**src/rtl/hit_controller_multi.sv**
```systemverilog
`default_nettype none
// ============================================================================
// Module      : hit_controller_multi
// Description : Boss-fight hit controller. Up to NUM_LASERS user lasers are
//               tested against the boss box each cycle. Overlapping lasers
//               are consumed. A hit removes one boss hit point and then
//               opens a frame-counted invulnerability window.
// Revision    : 1.0 - initial release
// ============================================================================
module hit_controller_multi #(
    parameter int NUM_LASERS      = 4,
    parameter int SHIP_SIZE       = 30,
    parameter int LASER_X_SIZE    = 20,
    parameter int LASER_Y_SIZE    = 49,
    parameter int BOSS_HP         = 5,
    parameter int COOLDOWN_FRAMES = 8
) (
    input  logic                     Clk,
    input  logic                     Reset,
    input  logic [9:0]               enemy_ship_X_Pos,
    input  logic [9:0]               enemy_ship_Y_Pos,
    input  logic [NUM_LASERS*10-1:0] user_laser_x_pos,
    input  logic [NUM_LASERS*10-1:0] user_laser_y_pos,
    input  logic [NUM_LASERS-1:0]    laser_valid,
    input  logic                     boss_fight,
    input  logic                     frame_tick,
    input  logic                     done,
    output logic [NUM_LASERS-1:0]    laser_hit,
    output logic                     boss_damaged,
    output logic [3:0]               boss_hp,
    output logic                     enemy_hit
);

    // The comparisons run at 11 bits so a coordinate near 1023 plus a box
    // size cannot wrap around and produce a false miss.
    localparam logic [10:0] c_ship_size = 11'(SHIP_SIZE);
    localparam logic [10:0] c_laser_x   = 11'(LASER_X_SIZE);
    localparam logic [10:0] c_laser_y   = 11'(LASER_Y_SIZE);
    localparam logic [3:0]  c_boss_hp   = 4'(BOSS_HP);
    localparam logic [7:0]  c_cooldown  = 8'(COOLDOWN_FRAMES);

    typedef enum logic [1:0] {
        IDLE      = 2'd0,
        ACTIVE    = 2'd1,
        COOLDOWN  = 2'd2,
        DEFEATED  = 2'd3
    } state_t;

    state_t                 state_q, state_d;
    logic [3:0]             boss_hp_q, boss_hp_d;
    logic [7:0]             frame_cnt_q, frame_cnt_d;
    logic [NUM_LASERS-1:0]  laser_hit_q, laser_hit_d;
    logic                   boss_damaged_q, boss_damaged_d;

    logic [10:0]            w_ex;
    logic [10:0]            w_ey;
    logic [NUM_LASERS-1:0]  w_overlap;

    assign w_ex = {1'b0, enemy_ship_X_Pos};
    assign w_ey = {1'b0, enemy_ship_Y_Pos};

    generate
        for (genvar i = 0; i < NUM_LASERS; i++) begin : g_overlap
            logic [10:0] w_lx;
            logic [10:0] w_ly;
            assign w_lx = {1'b0, user_laser_x_pos[10*i +: 10]};
            assign w_ly = {1'b0, user_laser_y_pos[10*i +: 10]};
            assign w_overlap[i] = laser_valid[i]
                               && (w_lx <= w_ex + c_ship_size)
                               && (w_lx + c_laser_x >= w_ex)
                               && (w_ly <= w_ey + c_ship_size)
                               && (w_ly + c_laser_y >= w_ey);
        end
    endgenerate

    // Next-state and next-output decode; dropping boss_fight overrides all.
    always_comb begin
        state_d        = state_q;
        boss_hp_d      = boss_hp_q;
        frame_cnt_d    = frame_cnt_q;
        laser_hit_d    = '0;
        boss_damaged_d = 1'b0;
        if (!boss_fight) begin
            state_d = IDLE;
        end else begin
            case (state_q)
                IDLE: begin
                    state_d   = ACTIVE;
                    boss_hp_d = c_boss_hp;
                end
                ACTIVE: begin
                    laser_hit_d = w_overlap;
                    // Any number of simultaneous hits costs only one point.
                    if ((|w_overlap) && (boss_hp_q != 4'd0)) begin
                        boss_hp_d      = boss_hp_q - 4'd1;
                        boss_damaged_d = 1'b1;
                        if (boss_hp_q == 4'd1) begin
                            state_d = DEFEATED;
                        end else begin
                            state_d     = COOLDOWN;
                            frame_cnt_d = c_cooldown;
                        end
                    end
                end
                COOLDOWN: begin
                    laser_hit_d = w_overlap;
                    if (frame_tick) begin
                        if (frame_cnt_q <= 8'd1) begin
                            frame_cnt_d = 8'd0;
                            state_d     = ACTIVE;
                        end else begin
                            frame_cnt_d = frame_cnt_q - 8'd1;
                        end
                    end
                end
                DEFEATED: begin
                    if (done) begin
                        state_d = IDLE;
                    end
                end
                default: begin
                    state_d = IDLE;
                end
            endcase
        end
    end

    // State, hit-point, frame counter and pulse registers.
    always_ff @(posedge Clk or negedge Reset) begin
        if (!Reset) begin
            state_q        <= IDLE;
            boss_hp_q      <= 4'd0;
            frame_cnt_q    <= 8'd0;
            laser_hit_q    <= '0;
            boss_damaged_q <= 1'b0;
        end else begin
            state_q        <= state_d;
            boss_hp_q      <= boss_hp_d;
            frame_cnt_q    <= frame_cnt_d;
            laser_hit_q    <= laser_hit_d;
            boss_damaged_q <= boss_damaged_d;
        end
    end

    assign laser_hit    = laser_hit_q;
    assign boss_damaged = boss_damaged_q;
    assign boss_hp      = boss_hp_q;
    assign enemy_hit    = (state_q == DEFEATED);

endmodule
`default_nettype wire
```
**config.mk**
```make
export PLATFORM = asap7
export DESIGN_NAME = hit_controller_multi
export DESIGN_NICKNAME = d
export VERILOG_FILES = /design/src/rtl/hit_controller_multi.sv
export SDC_FILE = /design/constraint.sdc
export NUM_CORES = 1
export LEC_CHECK = 0
export ABC_AREA = 0
export BUFFER_PORTS_ARGS = -buffer_cell BUFx2_ASAP7_75t_R
export CAP_MARGIN = 15
export CELL_PAD_IN_SITES_DETAIL_PLACEMENT = 1
export CELL_PAD_IN_SITES_GLOBAL_PLACEMENT = 2
export CORE_ASPECT_RATIO = 1.5
export CORE_MARGIN = 1.5
export CORE_UTILIZATION = 34
export CORNER = BC
export CTS_CLUSTER_SIZE = 14
export DETAILED_ROUTE_END_ITERATION = 12
export PLACE_DENSITY = 0.8
export SETUP_SLACK_MARGIN = 10.0
export SLEW_MARGIN = 20
export SYNTH_ARGS = -nofsm -noshare
export SYNTH_HDL_FRONTEND = slang
export SYNTH_SLANG_ARGS = --single-unit
```
**constraint.sdc**
```tcl
# times in ps, capacitances in fF
create_clock -name Clk -period 310 [get_ports Clk]
set_input_delay 15.5 -clock Clk [delete_from_list [all_inputs] [get_ports Clk]]
set_output_delay 15.5 -clock Clk [all_outputs]
set_load 2 [all_outputs]
```
**asap7_excerpts/config.mk**
```make
# From asap7/config.mk (excerpt)
# A value set with ?= is a default, which the design's own settings replace.
export DONT_USE_CELLS          = *x1p*_ASAP7* *xp*_ASAP7*
export DONT_USE_CELLS          += SDF* ICG*
export MIN_ROUTING_LAYER       ?= M2
export MIN_CLK_ROUTING_LAYER   ?= M4
export MAX_ROUTING_LAYER       ?= M7
```
**asap7_excerpts/tech.lef**
```lef
# From asap7/lef/asap7_tech_1x_201209.lef (excerpt)
LAYER M1
  TYPE ROUTING ;
  DIRECTION VERTICAL ;
  PITCH 0.036 ;
  WIDTH 0.018 ;
END M1
LAYER M2
  TYPE ROUTING ;
  DIRECTION HORIZONTAL ;
  WIDTH 0.018 ;
  PITCH 0.045 0.036 ;
END M2
LAYER M3
  TYPE ROUTING ;
  DIRECTION VERTICAL ;
  PITCH 0.036 ;
  WIDTH 0.018 ;
END M3
LAYER M4
  TYPE ROUTING ;
  DIRECTION HORIZONTAL ;
  PITCH 0.048 ;
  WIDTH 0.024 ;
END M4
LAYER M5
  TYPE ROUTING ;
  DIRECTION VERTICAL ;
  PITCH 0.048 ;
  WIDTH 0.024 ;
END M5
LAYER M6
  TYPE ROUTING ;
  DIRECTION HORIZONTAL ;
  PITCH 0.064 ;
  WIDTH 0.032 ;
END M6
LAYER M7
  TYPE ROUTING ;
  DIRECTION VERTICAL ;
  PITCH 0.064 ;
  WIDTH 0.032 ;
  TYPE ROUTING ;
  DIRECTION VERTICAL ;
END M7
# From asap7/lef/asap7sc7p5t_28_R_1x_220121a.lef (excerpt)
SITE asap7sc7p5t
  CLASS CORE ;
  SIZE 0.054 BY 0.270 ;
END asap7sc7p5t
```
**asap7_excerpts/setRC.tcl**
```tcl
# From asap7/setRC.tcl (excerpt)
# Resistance in kohm and capacitance in fF, per um of wire. Final timing uses extracted values instead.
set_layer_rc -layer M2 -resistance 4.62311E-02 -capacitance 1.84542E-01
set_layer_rc -layer M3 -resistance 3.63251E-02 -capacitance 1.53955E-01
set_layer_rc -layer M4 -resistance 2.03083E-02 -capacitance 1.89434E-01
set_layer_rc -layer M5 -resistance 1.93005E-02 -capacitance 1.71593E-01
set_layer_rc -layer M6 -resistance 1.18619E-02 -capacitance 1.76146E-01
set_layer_rc -layer M7 -resistance 1.25311E-02 -capacitance 1.47030E-01
set_wire_rc -signal -resistance 3.23151E-02 -capacitance 1.73323E-01
set_wire_rc -clock -resistance 5.13971E-02 -capacitance 1.44549E-01
```
**asap7_excerpts/cells.lib**
```liberty
/* Excerpt of the cell library that the flow read, with its values unchanged. Cells: for some kinds
   of gate, the type with the most instances after synthesis. It also covers part of the worst setup
   path after synthesis. Delay tables are given for some arcs of that path, cut to the rows and
   columns near its slews and loads. Where several tables fit an arc's edges, the slowest sets its
   delay; tables that set no delay on this path are left out. Further tables are examples, with
   their first few index points only. All files have the units and conditions of the first.
   Everything else is left out. */
/* asap7/lib/NLDM/asap7sc7p5t_AO_RVT_FF_nldm_211120.lib.gz */
library (asap7sc7p5t_AO_RVT_FF_nldm_211120) {
  delay_model : table_lookup;
  capacitive_load_unit (1,ff);
  leakage_power_unit : "1pW";
  time_unit : "1ps";
  voltage_unit : "1V";
  nom_temperature : 0;
  nom_voltage : 0.77;
  operating_conditions (PVT_0P77V_0C) {
    process : 1;
    temperature : 0;
    voltage : 0.77;
  }
  lu_table_template (delay_template_7x7_x1) {
    variable_1 : input_net_transition;
    variable_2 : total_output_net_capacitance;
  }
  power_lut_template (power_template_7x7_x1) {
    variable_1 : input_transition_time;
    variable_2 : total_output_net_capacitance;
  }
  cell (AO21x1_ASAP7_75t_R) {
    area : 0.08748;
    leakage_power () {
      value : 82.0151;
    }
    pin (Y) {
      direction : output;
      function : "(A1 * A2) + (B)";
      max_capacitance : 46.08;
      internal_power () {
        related_pin : "B";
        when : "(!A1 * !A2)";
        rise_power (power_template_7x7_x1) {
          index_1 ("5, 10");
          index_2 ("0.72, 1.44");
          values ( \
            "0.124563, 0.130423", \
            "0.118582, 0.123404" \
          );
        }
      }
    }
    pin (A1) {
      direction : input;
      capacitance : 0.620008;
      rise_capacitance : 0.620008;
      fall_capacitance : 0.611597;
    }
    pin (A2) {
      direction : input;
      capacitance : 0.634173;
      rise_capacitance : 0.634173;
      fall_capacitance : 0.634001;
    }
    pin (B) {
      direction : input;
      capacitance : 0.634463;
      rise_capacitance : 0.626818;
      fall_capacitance : 0.634463;
    }
  }
  cell (AO32x1_ASAP7_75t_R) {
    area : 0.11664;
    pin (Y) {
      direction : output;
      function : "(A1 * A2 * A3) + (B1 * B2)";
      max_capacitance : 46.08;
      timing () {
        related_pin : "A1";
        timing_sense : positive_unate;
        timing_type : combinational;
        when : "(A2 * A3 * !B1 * !B2)";
        cell_rise (delay_template_7x7_x1) {
          index_1 ("10, 20, 40");
          index_2 ("0.72, 1.44");
          values ( \
            "17.8149, 20.3521", \
            "20.5428, 23.0684", \
            "24.3359, 26.8933" \
          );
        }
      }
      timing () {
        related_pin : "A2";
        timing_sense : positive_unate;
        timing_type : combinational;
        when : "(A1 * A3 * B1 * !B2)";
        cell_fall (delay_template_7x7_x1) {
          index_1 ("5, 10, 20");
          index_2 ("1.44, 2.88, 5.76");
          values ( \
            "22.6815, 26.7646, 33.937", \
            "23.839, 27.9285, 35.1319", \
            "26.1286, 30.1894, 37.3923" \
          );
        }
      }
    }
    pin (A1) {
      direction : input;
      capacitance : 0.555933;
      rise_capacitance : 0.551033;
      fall_capacitance : 0.555933;
    }
    pin (A2) {
      direction : input;
      capacitance : 0.469737;
      rise_capacitance : 0.469737;
      fall_capacitance : 0.466388;
    }
    pin (A3) {
      direction : input;
      capacitance : 0.517448;
      rise_capacitance : 0.517448;
      fall_capacitance : 0.513832;
    }
    pin (B1) {
      direction : input;
      capacitance : 0.485909;
      rise_capacitance : 0.485159;
      fall_capacitance : 0.485909;
    }
    pin (B2) {
      direction : input;
      capacitance : 0.443089;
      rise_capacitance : 0.443089;
      fall_capacitance : 0.437955;
    }
  }
}
/* asap7/lib/NLDM/asap7sc7p5t_INVBUF_RVT_FF_nldm_220122.lib.gz */
library (asap7sc7p5t_INVBUF_RVT_FF_nldm_211120) {
  lu_table_template (delay_template_7x7_x1) {
    variable_1 : input_net_transition;
    variable_2 : total_output_net_capacitance;
  }
  cell (BUFx2_ASAP7_75t_R) {
    area : 0.0729;
    leakage_power () {
      value : 86.9786;
    }
    pin (Y) {
      direction : output;
      function : "A";
      max_capacitance : 92.16;
    }
    pin (A) {
      direction : input;
      capacitance : 0.577042;
      rise_capacitance : 0.577042;
      fall_capacitance : 0.576706;
    }
  }
  cell (BUFx6f_ASAP7_75t_R) {
    area : 0.1458;
    pin (Y) {
      direction : output;
      function : "A";
      max_capacitance : 184.32;
      timing () {
        related_pin : "A";
        timing_sense : positive_unate;
        timing_type : combinational;
        cell_fall (delay_template_7x7_x1) {
          index_1 ("10, 20");
          index_2 ("2.88, 5.76, 11.52, 23.04");
          values ( \
            "13.3651, 14.9841, 17.745, 22.5971", \
            "16.4406, 18.0847, 20.795, 25.6444" \
          );
        }
      }
    }
    pin (A) {
      direction : input;
      capacitance : 1.33316;
      rise_capacitance : 1.33316;
      fall_capacitance : 1.32962;
    }
  }
  cell (INVx1_ASAP7_75t_R) {
    area : 0.04374;
    leakage_power () {
      value : 32.6162;
    }
    pin (Y) {
      direction : output;
      function : "!A";
      max_capacitance : 46.08;
    }
    pin (A) {
      direction : input;
      capacitance : 0.683716;
      rise_capacitance : 0.683678;
      fall_capacitance : 0.683716;
    }
  }
}
/* asap7/lib/NLDM/asap7sc7p5t_SIMPLE_RVT_FF_nldm_211120.lib.gz */
library (asap7sc7p5t_SIMPLE_RVT_FF_nldm_250407) {
  lu_table_template (delay_template_7x7) {
    variable_1 : input_net_transition;
    variable_2 : total_output_net_capacitance;
  }
  power_lut_template (power_template_7x7) {
    variable_1 : input_transition_time;
    variable_2 : total_output_net_capacitance;
  }
  cell (AND4x1_ASAP7_75t_R) {
    area : 0.10206;
    pin (Y) {
      direction : output;
      function : "(A * B * C * D)";
      max_capacitance : 46.08;
      timing () {
        related_pin : "B";
        timing_sense : positive_unate;
        timing_type : combinational;
        cell_rise (delay_template_7x7) {
          index_1 ("5, 10");
          index_2 ("1.44, 2.88");
          values ( \
            "23.2283, 28.0631", \
            "24.134, 28.9659" \
          );
        }
      }
    }
    pin (A) {
      direction : input;
      capacitance : 0.65759;
      rise_capacitance : 0.656388;
      fall_capacitance : 0.65759;
    }
    pin (B) {
      direction : input;
      capacitance : 0.613859;
      rise_capacitance : 0.613859;
      fall_capacitance : 0.603316;
    }
    pin (C) {
      direction : input;
      capacitance : 0.612111;
      rise_capacitance : 0.612111;
      fall_capacitance : 0.600632;
    }
    pin (D) {
      direction : input;
      capacitance : 0.630056;
      rise_capacitance : 0.630056;
      fall_capacitance : 0.617848;
    }
  }
  cell (NAND2x1_ASAP7_75t_R) {
    area : 0.08748;
    pin (Y) {
      direction : output;
      function : "(!A) + (!B)";
      max_capacitance : 46.08;
      timing () {
        related_pin : "B";
        timing_sense : negative_unate;
        timing_type : combinational;
        cell_rise (delay_template_7x7) {
          index_1 ("10, 20");
          index_2 ("0.72, 1.44, 2.88");
          values ( \
            "7.80387, 9.91639, 13.8902", \
            "10.0462, 12.84, 17.2648" \
          );
        }
      }
    }
    pin (A) {
      direction : input;
      capacitance : 1.07898;
      rise_capacitance : 1.07898;
      fall_capacitance : 1.04531;
    }
    pin (B) {
      direction : input;
      capacitance : 1.08055;
      rise_capacitance : 1.07894;
      fall_capacitance : 1.08055;
    }
  }
  cell (OR3x1_ASAP7_75t_R) {
    area : 0.08748;
    cell_leakage_power : 72.8067;
    leakage_power () {
      value : 72.8067;
    }
    pin (Y) {
      direction : output;
      function : "(A) + (B) + (C)";
      max_capacitance : 46.08;
    }
    pin (A) {
      direction : input;
      capacitance : 0.653695;
      rise_capacitance : 0.653695;
      fall_capacitance : 0.652467;
    }
    pin (B) {
      direction : input;
      capacitance : 0.613187;
      rise_capacitance : 0.60146;
      fall_capacitance : 0.613187;
    }
    pin (C) {
      direction : input;
      capacitance : 0.646268;
      rise_capacitance : 0.633163;
      fall_capacitance : 0.646268;
    }
  }
  cell (OR4x1_ASAP7_75t_R) {
    area : 0.10206;
    pin (Y) {
      direction : output;
      function : "(A) + (B) + (C) + (D)";
      max_capacitance : 46.08;
      timing () {
        related_pin : "B";
        timing_sense : positive_unate;
        timing_type : combinational;
        cell_fall (delay_template_7x7) {
          index_1 ("5, 10");
          index_2 ("1.44, 2.88, 5.76");
          values ( \
            "26.6206, 31.3224, 39.2383", \
            "27.5613, 32.2623, 40.1823" \
          );
        }
      }
    }
    pin (A) {
      direction : input;
      capacitance : 0.65693;
      rise_capacitance : 0.65693;
      fall_capacitance : 0.65538;
    }
    pin (B) {
      direction : input;
      capacitance : 0.613645;
      rise_capacitance : 0.602144;
      fall_capacitance : 0.613645;
    }
    pin (C) {
      direction : input;
      capacitance : 0.612334;
      rise_capacitance : 0.599666;
      fall_capacitance : 0.612334;
    }
    pin (D) {
      direction : input;
      capacitance : 0.630443;
      rise_capacitance : 0.61667;
      fall_capacitance : 0.630443;
    }
  }
  cell (XNOR2x2_ASAP7_75t_R) {
    area : 0.16038;
    cell_leakage_power : 154.365;
    leakage_power () {
      value : 154.365;
    }
    pin (Y) {
      direction : output;
      function : "(A * B) + (!A * !B)";
      max_capacitance : 92.16;
      timing () {
        related_pin : "B";
        timing_sense : non_unate;
        timing_type : combinational;
        cell_rise (delay_template_7x7) {
          index_1 ("5, 10, 20, 40");
          index_2 ("1.44, 2.88, 5.76, 11.52");
          values ( \
            "20.2804, 22.5535, 26.6155, 34.3538", \
            "21.748, 24.0141, 28.081, 35.8203", \
            "24.3823, 26.647, 30.717, 38.4573", \
            "27.984, 30.251, 34.3231, 42.0639" \
          );
        }
      }
      internal_power () {
        related_pin : "B";
        rise_power (power_template_7x7) {
          index_1 ("5, 10, 20");
          index_2 ("1.44, 2.88");
          values ( \
            "1.28126, 1.30148", \
            "1.26902, 1.28803", \
            "1.2616, 1.28099" \
          );
        }
      }
    }
    pin (A) {
      direction : input;
      capacitance : 1.08224;
      rise_capacitance : 1.07583;
      fall_capacitance : 1.08224;
    }
    pin (B) {
      direction : input;
      capacitance : 1.01434;
      rise_capacitance : 1.01434;
      fall_capacitance : 0.918217;
    }
  }
}
```
# Word level (Yosys, flattened, before mapping)
# Cells that the tools add are included.
# W data, S select, Z words.
# totals
register_bits	19
in_bits	109
out_inout_bits	10
word_cells	90
# classes
addsub	12
order_cmp	17
n_eq_ne	11
mux	19
n_reduce_logical	26
# ops
operator	count
$ge A11 B10 Y1	8
$le A10 B11 Y1	8
$add A10 B5 Y11 const B	6
$add A10 B6 Y11 const B	4
$mux W8	4
$logic_and A1 B1 Y1	17
$pmux W8 S2	1
$mux W4	3
$ne A3 B3 Y1 const B	4
$mux W2	5
$le A8 B1 Y1 const B	1
$pmux W2 S4	1
$pmux W4 S2	1
$sub A8 B1 Y8 const B	1
$ne A2 B2 Y1 const B	3
$reduce_and A5 Y1	1
$eq A2 B2 Y1 const B	2
$eq A4 B1 Y1 const B	1
$mux W1	4
$reduce_and A4 Y1	1
$reduce_bool A2 Y1	2
$reduce_bool A4 Y1	1
$reduce_or A4 Y1	1
$sub A4 B1 Y4 const B	1
other kinds (4)	4

# Logic depth before layout (Yosys ltp)
# logic_depth
ltp_word	11
depth_mapped	15
depth_no_buf	12

# Least setup slack after synthesis
# No wires, ideal clock.
# synth_timing
path_type	input port to flip-flop
startpoint	input port enemy_ship_Y_Pos[3]
endpoint	register frame_cnt_q[3]
setup_time_ps	14.9
arrival_ps	319.5
setup_slack_ps	-24.4
stages	14
n_path_buf	3
cell_sequence	BUFx3 OR4x1 BUFx6f XNOR2x2 XNOR2x2 AND4x1 AND5x1 AOI211x1 AO211x2 OR4x1 AO32x1 BUFx3 NAND2x1 AO32x1
# synth_via
elab_chain_len	8
word_cells_on_any_way	21
classes_between	1 x add/sub; 8 x order compare; 1 x eq/ne; 11 x reduce/logical
# synth_lines
item	line_no	text
start, declared	21	input logic [9:0] enemy_ship_Y_Pos,
$add A10 B5 Y11	71	&& (w_ly <= w_ey + c_ship_size)
$le A10 B11 Y1	71	
$logic_and A1 B1 Y1	71	
$logic_and A1 B1 Y1	72	&& (w_ly + c_laser_y >= w_ey);
$reduce_or A4 Y1 (*)	94	if ((|w_overlap) && (boss_hp_q != 4'd0)) begin
$logic_and A1 B1 Y1 (*)	94	
$ne A2 B2 Y1 (no source line) (*)	-	
$reduce_and A5 Y1 (no source line) (*)	-	
end signal, assigned	139	frame_cnt_q <= frame_cnt_d;
end, declared	51	logic [7:0] frame_cnt_q, frame_cnt_d;
# Mark *: on every way between the ends. The rest lies on a longest branch, timed or not.
# A chain may end at the register's enable or synchronous reset.

# Worst setup path in the final report
# layout_timing
startpoint	input port enemy_ship_Y_Pos[3]
endpoint	register frame_cnt_q[4]
# Same word-level chain as after synthesis.

# Cells and area after synthesis, for the excerpt's cell types
# synth_cells_by_type
cell	count	area_um2
INVx1	107	4.680
AO21x1	90	7.873
BUFx2	72	5.249
XNOR2x2	66	10.585
OR3x1	61	5.336
NAND2x1	57	4.986
AND4x1	27	2.756
AO32x1	23	2.683
OR4x1	15	1.531
BUFx6f	4	0.583
other types (38)	528	68.147
all cells	1050	114.409

# Worst setup path after synthesis, arc by arc
# No wires, ideal clock.
# synth_path_start
path_type	input port to flip-flop
input_arrival_ps	15.5
# synth_arcs
cell	pins	edge_in_out	input_transition_ps	output_load_fF	cell_delay_ps	t_out_ps
BUFx3	A to Y	fall to fall	0.0	5.14	14.3	29.8
OR4x1	D to Y	fall to fall	11.8	1.33	29.0	58.8
BUFx6f	A to Y	fall to fall	13.1	7.34	16.7	75.5
XNOR2x2	B to Y	fall to rise	9.8	7.39	30.2	105.7
XNOR2x2	B to Y	rise to rise	26.2	0.61	24.2	129.9
AND4x1	B to Y	rise to rise	6.9	1.72	24.5	154.4
AND5x1	B to Y	rise to rise	16.3	0.96	29.5	183.9
AOI211x1	B to Y	rise to fall	13.7	0.94	9.5	193.4
AO211x2	C to Y	fall to fall	19.4	0.61	18.6	212.0
OR4x1	B to Y	fall to fall	5.9	2.17	29.2	241.1
AO32x1	A2 to Y	fall to fall	17.3	2.18	27.6	268.7
BUFx3	A to Y	fall to fall	15.6	6.86	20.7	289.5
NAND2x1	B to Y	fall to rise	14.7	1.46	11.3	300.8
AO32x1	A1 to Y	rise to rise	14.7	0.62	18.8	319.5
# synth_path_end
arrival_ps	319.5
required_time_ps	295.1
setup_slack_ps	-24.4

==> metrics.txt <==
# TYPE chip_impl_metric gauge
chip_impl_metric{name="cp.required",unit="ps"} 340
chip_impl_metric{name="preCtsSetupSlack",unit="ps"} -34.6
chip_impl_metric{name="nNetsFinal",unit=""} 1460
chip_impl_metric{name="comb_power_share",unit="%"} 80.3
chip_impl_metric{name="port-buffer-count",unit=""} 118
chip_impl_metric{name="grt_first_pass_wirelength",unit="um"} 5460
chip_impl_metric{name="crit_fanout",unit=""} 8
chip_impl_info{name="synth_top_flop_cell",value="DFFASRHQNx1"} 1
chip_impl_metric{name="instances_no_fill",unit=""} 1512
chip_impl_info{name="top_layer_used",value="M5"} 1
chip_impl_info{name="critical_path.slowest_cell",value="OR4x1"} 1
chip_impl_metric{name="drt_wl_total",unit="um"} 3520
chip_impl_metric{name="critical_path_arrival",unit="ps"} 335
chip_impl_metric{name="synthAdderAreaFrac",unit="%"} 3.11
chip_impl_metric{name="critical-path-max-stage-delay",unit="ps"} 33
chip_impl_metric{name="mean_instance_size_in_the_synthesized_netlist",unit="um^2"} 0.109
chip_impl_metric{name="critical_path_cell_count",unit=""} 14
chip_impl_metric{name="drc_errors",unit=""} 0
chip_impl_metric{name="vias_per_cell",unit=""} 7.26
chip_impl_info{name="timing.critical_path.cells",value="BUFx12f > OR4x1 > BUFx6f > XNOR2x2 > BUFx3 > MAJx2 > MAJx2 > AO21x1 > AO222x2 > AO221x1 > AO32x1 > BUFx6f > AO221x1 > AO22x1"} 1
chip_impl_metric{name="layout-drive-gt1-share",unit="%"} 53.3
chip_impl_info{name="grt_setup_unrepaired",value="true"} 1
chip_impl_metric{name="row_count",unit=""} 82
chip_impl_metric{name="floorplan.initialDensity",unit="%"} 34.5
chip_impl_metric{name="cp_num_buf_inv",unit=""} 4
chip_impl_info{name="worst_setup_path_end_kind",value="register"} 1
chip_impl_metric{name="fin_ws",unit="ps"} 5.14
chip_impl_metric{name="insertion_delay",unit="ps"} 34
chip_impl_metric{name="drt_iter0_drc",unit=""} 174
chip_impl_metric{name="cts_max_path_buffers",unit=""} 2
chip_impl_metric{name="worst_pin_slew",unit="ps"} 62.4
chip_impl_metric{name="power_switching",unit="W"} 0.000393
chip_impl_metric{name="synth.distinct_cells",unit=""} 48
chip_impl_metric{name="async_flop_share",unit="%"} 100
chip_impl_info{name="cts_tree",value="built"} 1
chip_impl_metric{name="cts_num_sinks",unit=""} 19
chip_impl_metric{name="placed_wire_length_estimate",unit="um"} 3110
chip_impl_info{name="critPathKind",value="input pin to register"} 1
chip_impl_metric{name="antenna_left",unit=""} 0
chip_impl_metric{name="reg2regPathDepth",unit=""} 9
chip_impl_metric{name="final_min_period_over_clock_period",unit="%"} 98.3
chip_impl_metric{name="largest_net_degree_at_the_start_of_global_routing",unit=""} 20
chip_impl_metric{name="via_count",unit=""} 10970
chip_impl_metric{name="skew",unit="ps"} 1.49
chip_impl_metric{name="max_cap_violations",unit=""} 0
chip_impl_metric{name="m4_length",unit="um"} 188
chip_impl_metric{name="drt_first_pass_iters",unit=""} 4
chip_impl_metric{name="netlist_instances",unit=""} 1050
chip_impl_info{name="hold_path.class",value="input pin to asynchronous set/reset pin"} 1
chip_impl_metric{name="final-max-slew-violation-count",unit=""} 0
chip_impl_metric{name="syn_area",unit="um^2"} 114
chip_impl_metric{name="power_frac_clock",unit="%"} 10.2
chip_impl_info{name="critical_path.startpoint_type",value="input pin"} 1
chip_impl_metric{name="dp_cells",unit=""} 1502
chip_impl_metric{name="switching_share",unit="%"} 41.2
chip_impl_metric{name="post_synthesis_compound_gate_area_fraction",unit="%"} 36.1
chip_impl_metric{name="syn_to_final_growth",unit="%"} 27.5
chip_impl_metric{name="io-pin-count",unit=""} 119
chip_impl_metric{name="synth-seq-area-share",unit="%"} 6.30
chip_impl_metric{name="internal-power",unit="W"} 0.000560
chip_impl_metric{name="die_width",unit="um"} 18.0
chip_impl_metric{name="power.sequential.fraction",unit="%"} 9.5
chip_impl_metric{name="cts_made_buffers",unit=""} 3
chip_impl_metric{name="power.density",unit="nW/um^2"} 6530
chip_impl_metric{name="yosys_warnings",unit=""} 1
chip_impl_metric{name="track_usage",unit="%"} 8.99
chip_impl_metric{name="area_of_the_die",unit="um^2"} 458
chip_impl_info{name="failing_checks",value="negative hold slack"} 1
chip_impl_info{name="status",value="finished, violations left"} 1
chip_impl_metric{name="post-route-util",unit="%"} 44.1
chip_impl_metric{name="ctsHtreeMaxLevel",unit=""} 1
chip_impl_metric{name="overflow",unit=""} 0
chip_impl_metric{name="fmax",unit="GHz"} 3.28
chip_impl_metric{name="vdd_ir_drop_max",unit="uV"} 3240
chip_impl_metric{name="ys_seq_elements",unit=""} 19
chip_impl_metric{name="wl_m3",unit="um"} 2030
chip_impl_metric{name="worst_hold_slack",unit="ps"} -0.283
chip_impl_metric{name="synthSimpleGateAreaFrac",unit="%"} 30.5
chip_impl_metric{name="clkSlewWorstSetupHoldPaths",unit="ps"} 12
chip_impl_metric{name="core-area",unit="um^2"} 331
chip_impl_info{name="clock-root-buffer",value="BUFx8"} 1
chip_impl_metric{name="maxSlewHeadroom",unit="%"} 80.5
chip_impl_metric{name="num_antenna_cells",unit=""} 0
chip_impl_metric{name="detail_route.wirelength.m2",unit="um"} 1210
chip_impl_metric{name="fp.dieH",unit="um"} 25.5
chip_impl_info{name="synth_comb_area_leader",value="compound AO/OA/AOI/OAI gates"} 1
chip_impl_metric{name="routabilityCongestion",unit=""} 0.571
chip_impl_metric{name="p_leak",unit="nW"} 100
chip_impl_metric{name="xor_xnor_share_of_the_synthesized_area",unit="%"} 14.3
chip_impl_metric{name="report.final.setup_viol",unit=""} 0
chip_impl_metric{name="fin_crit",unit="ps"} 305
chip_impl_metric{name="timing_hold_violations_final",unit=""} 1
chip_impl_metric{name="first_global_vias",unit=""} 10697
chip_impl_metric{name="routed_wire_length_per_instance",unit="um"} 2.33
chip_impl_info{name="cell_family_contributing_the_most_delay_on_the_critical_path",value="compound AO/OA/AOI/OAI gates"} 1
[cell type report]
class	count	area, um^2
Fill cell	2395	185
Tie cell	19	0.831
Inverter	107	4.68
Sequential cell	19	7.20
Multi-Input combinational cell	841	96.3
Tap cell	164	4.78
Clock buffer	4	0.758
Timing Repair Buffer	358	31.3
[power groups by stage]
stage / clock, W / sequential (W) / combinational (W)
after floorplan: 0 / 0.0000900 / 0.000563
after global placement: 0 / 0.0000923 / 0.000751
after detailed placement: 0 / 0.0000925 / 0.000757
after CTS: 0.0000977 / 0.0000911 / 0.000762
after global routing: 0.000101 / 0.0000921 / 0.000795
final: 0.0000970 / 0.0000909 / 0.000764
[placed cells by master (no fill, tap or decap), drive strengths merged, types with 5 or more instances in the layout]
cell         n
AOI22        5
AND2        61
TIEHI       19
MAJ         24
AOI211       6
AND4        27
AO21        91
NOR2        22
NAND3       17
XNOR2       68
AO32        23
AOI21       26
XOR2        34
BUF        362
NOR3         6
OR4         15
DFFASRHQN   19
OR2         33
AO22        21
OA21        55
OA222        5
AO222        6
OR3         61
AO221       25
OR5          6
AND3        59
NAND2       57
OA31         6
INV        107
OA211       35
AO31         6
OAI21       15
OA22         9
[timing repair]
action / CTS / global route
setup buffers: 1 / 2
pin swaps: 12 / 12
resized for setup: 10 / 5
setup endpoints to repair: 11 / 12
hold buffers: 1 / 1
endpoints found under the hold margin: 19 / 1
gates cloned: 1 / 0
[layer usage]
layer / global-route usage, % / up-vias
M7: 0 / -
M6: 0 / 0
M5: 1.49 / 0
M4: 1.22 / 52
M3: 22.5 / 406
M2: 17.3 / 6116
M1: - / 4396
[kinds of logic after synthesis]
group | after synthesis
simple gates | 368
compound gates | 345
buf+inv | 189
xor+xnor | 102
fa+ha+maj | 26
flops | 19
other cells | 1
[cells in the mapped netlist, drive strengths merged, types with 15 or more instances]
| cell type | number | area [um^2] |
|---|---|---|
| OR2 | 33 | 2.89 |
| AND4 | 27 | 2.76 |
| OAI21 | 15 | 1.75 |
| DFFASRHQN | 19 | 7.20 |
| OR4 | 15 | 1.53 |
| AOI21 | 26 | 3.03 |
| INV | 107 | 4.68 |
| AND3 | 59 | 5.16 |
| AO221 | 25 | 3.65 |
| NAND2 | 57 | 4.99 |
| OA21 | 55 | 5.61 |
| NOR2 | 22 | 1.92 |
| XNOR2 | 68 | 10.9 |
| AO21 | 91 | 7.98 |
| OR3 | 61 | 5.34 |
| MAJ | 24 | 3.15 |
| XOR2 | 34 | 5.45 |
| BUF | 82 | 6.39 |
| AND2 | 61 | 5.45 |
| AO32 | 23 | 2.68 |
| OA211 | 35 | 4.08 |
| NAND3 | 17 | 2.73 |
| AO22 | 21 | 2.77 |
[worst paths after layout]
check                                              to  slack [ps]                   start
max reg2reg                frame_cnt_q[6]$_DFFE_PN0P_          55  state_q[0]$_DFFE_PN0P_
max                        frame_cnt_q[4]$_DFFE_PN0P_           5     enemy_ship_Y_Pos[3]
min reg2reg                    boss_hp[0]$_DFFE_PN0P_          43  boss_hp[0]$_DFFE_PN0P_
min in group Clk               state_q[1]$_DFFE_PN0P_          13              boss_fight
max in group asynchronous      boss_hp[0]$_DFFE_PN0P_         297                   Reset
min                        frame_cnt_q[1]$_DFFE_PN0P_        -0.3                   Reset
[worst register-to-register path, stage by stage (launching register included)]
cell and delay [ps]:
DFFASRHQNx1 56, INVx1 29, AND3x1 21, INVx1 10, OR3x1 16, OA21x2 18, AND2x2 19, AND4x1 35
AND4x1 26, AO21x1 12
[registers in the layout, indices dropped and copies added, names as in the netlist]
signal and count:
state_q 2, boss_damaged 1, frame_cnt_q 8, laser_hit 4, boss_hp 4
[through the flow]
| stage | area, um^2 | power (W) | setup TNS, ps | hold slack, ps |
|---|---|---|---|---|
| 3_5_place_dp | 144 | 0.000850 | -415 | 25.8 |
| 6_report | 146 | 0.000952 | 0 | -0.283 |
| 3_3_place_gp | 144 | 0.000844 | -380 | 25.5 |
| 4_1_cts | 145 | 0.000951 | 0 | 0.607 |
| 2_1_floorplan | 116 | 0.000653 | -101 | -1.40 |
| 5_1_grt | 146 | 0.000988 | -1.41 | 1.65 |
Power figures use the tool's default switching activity.
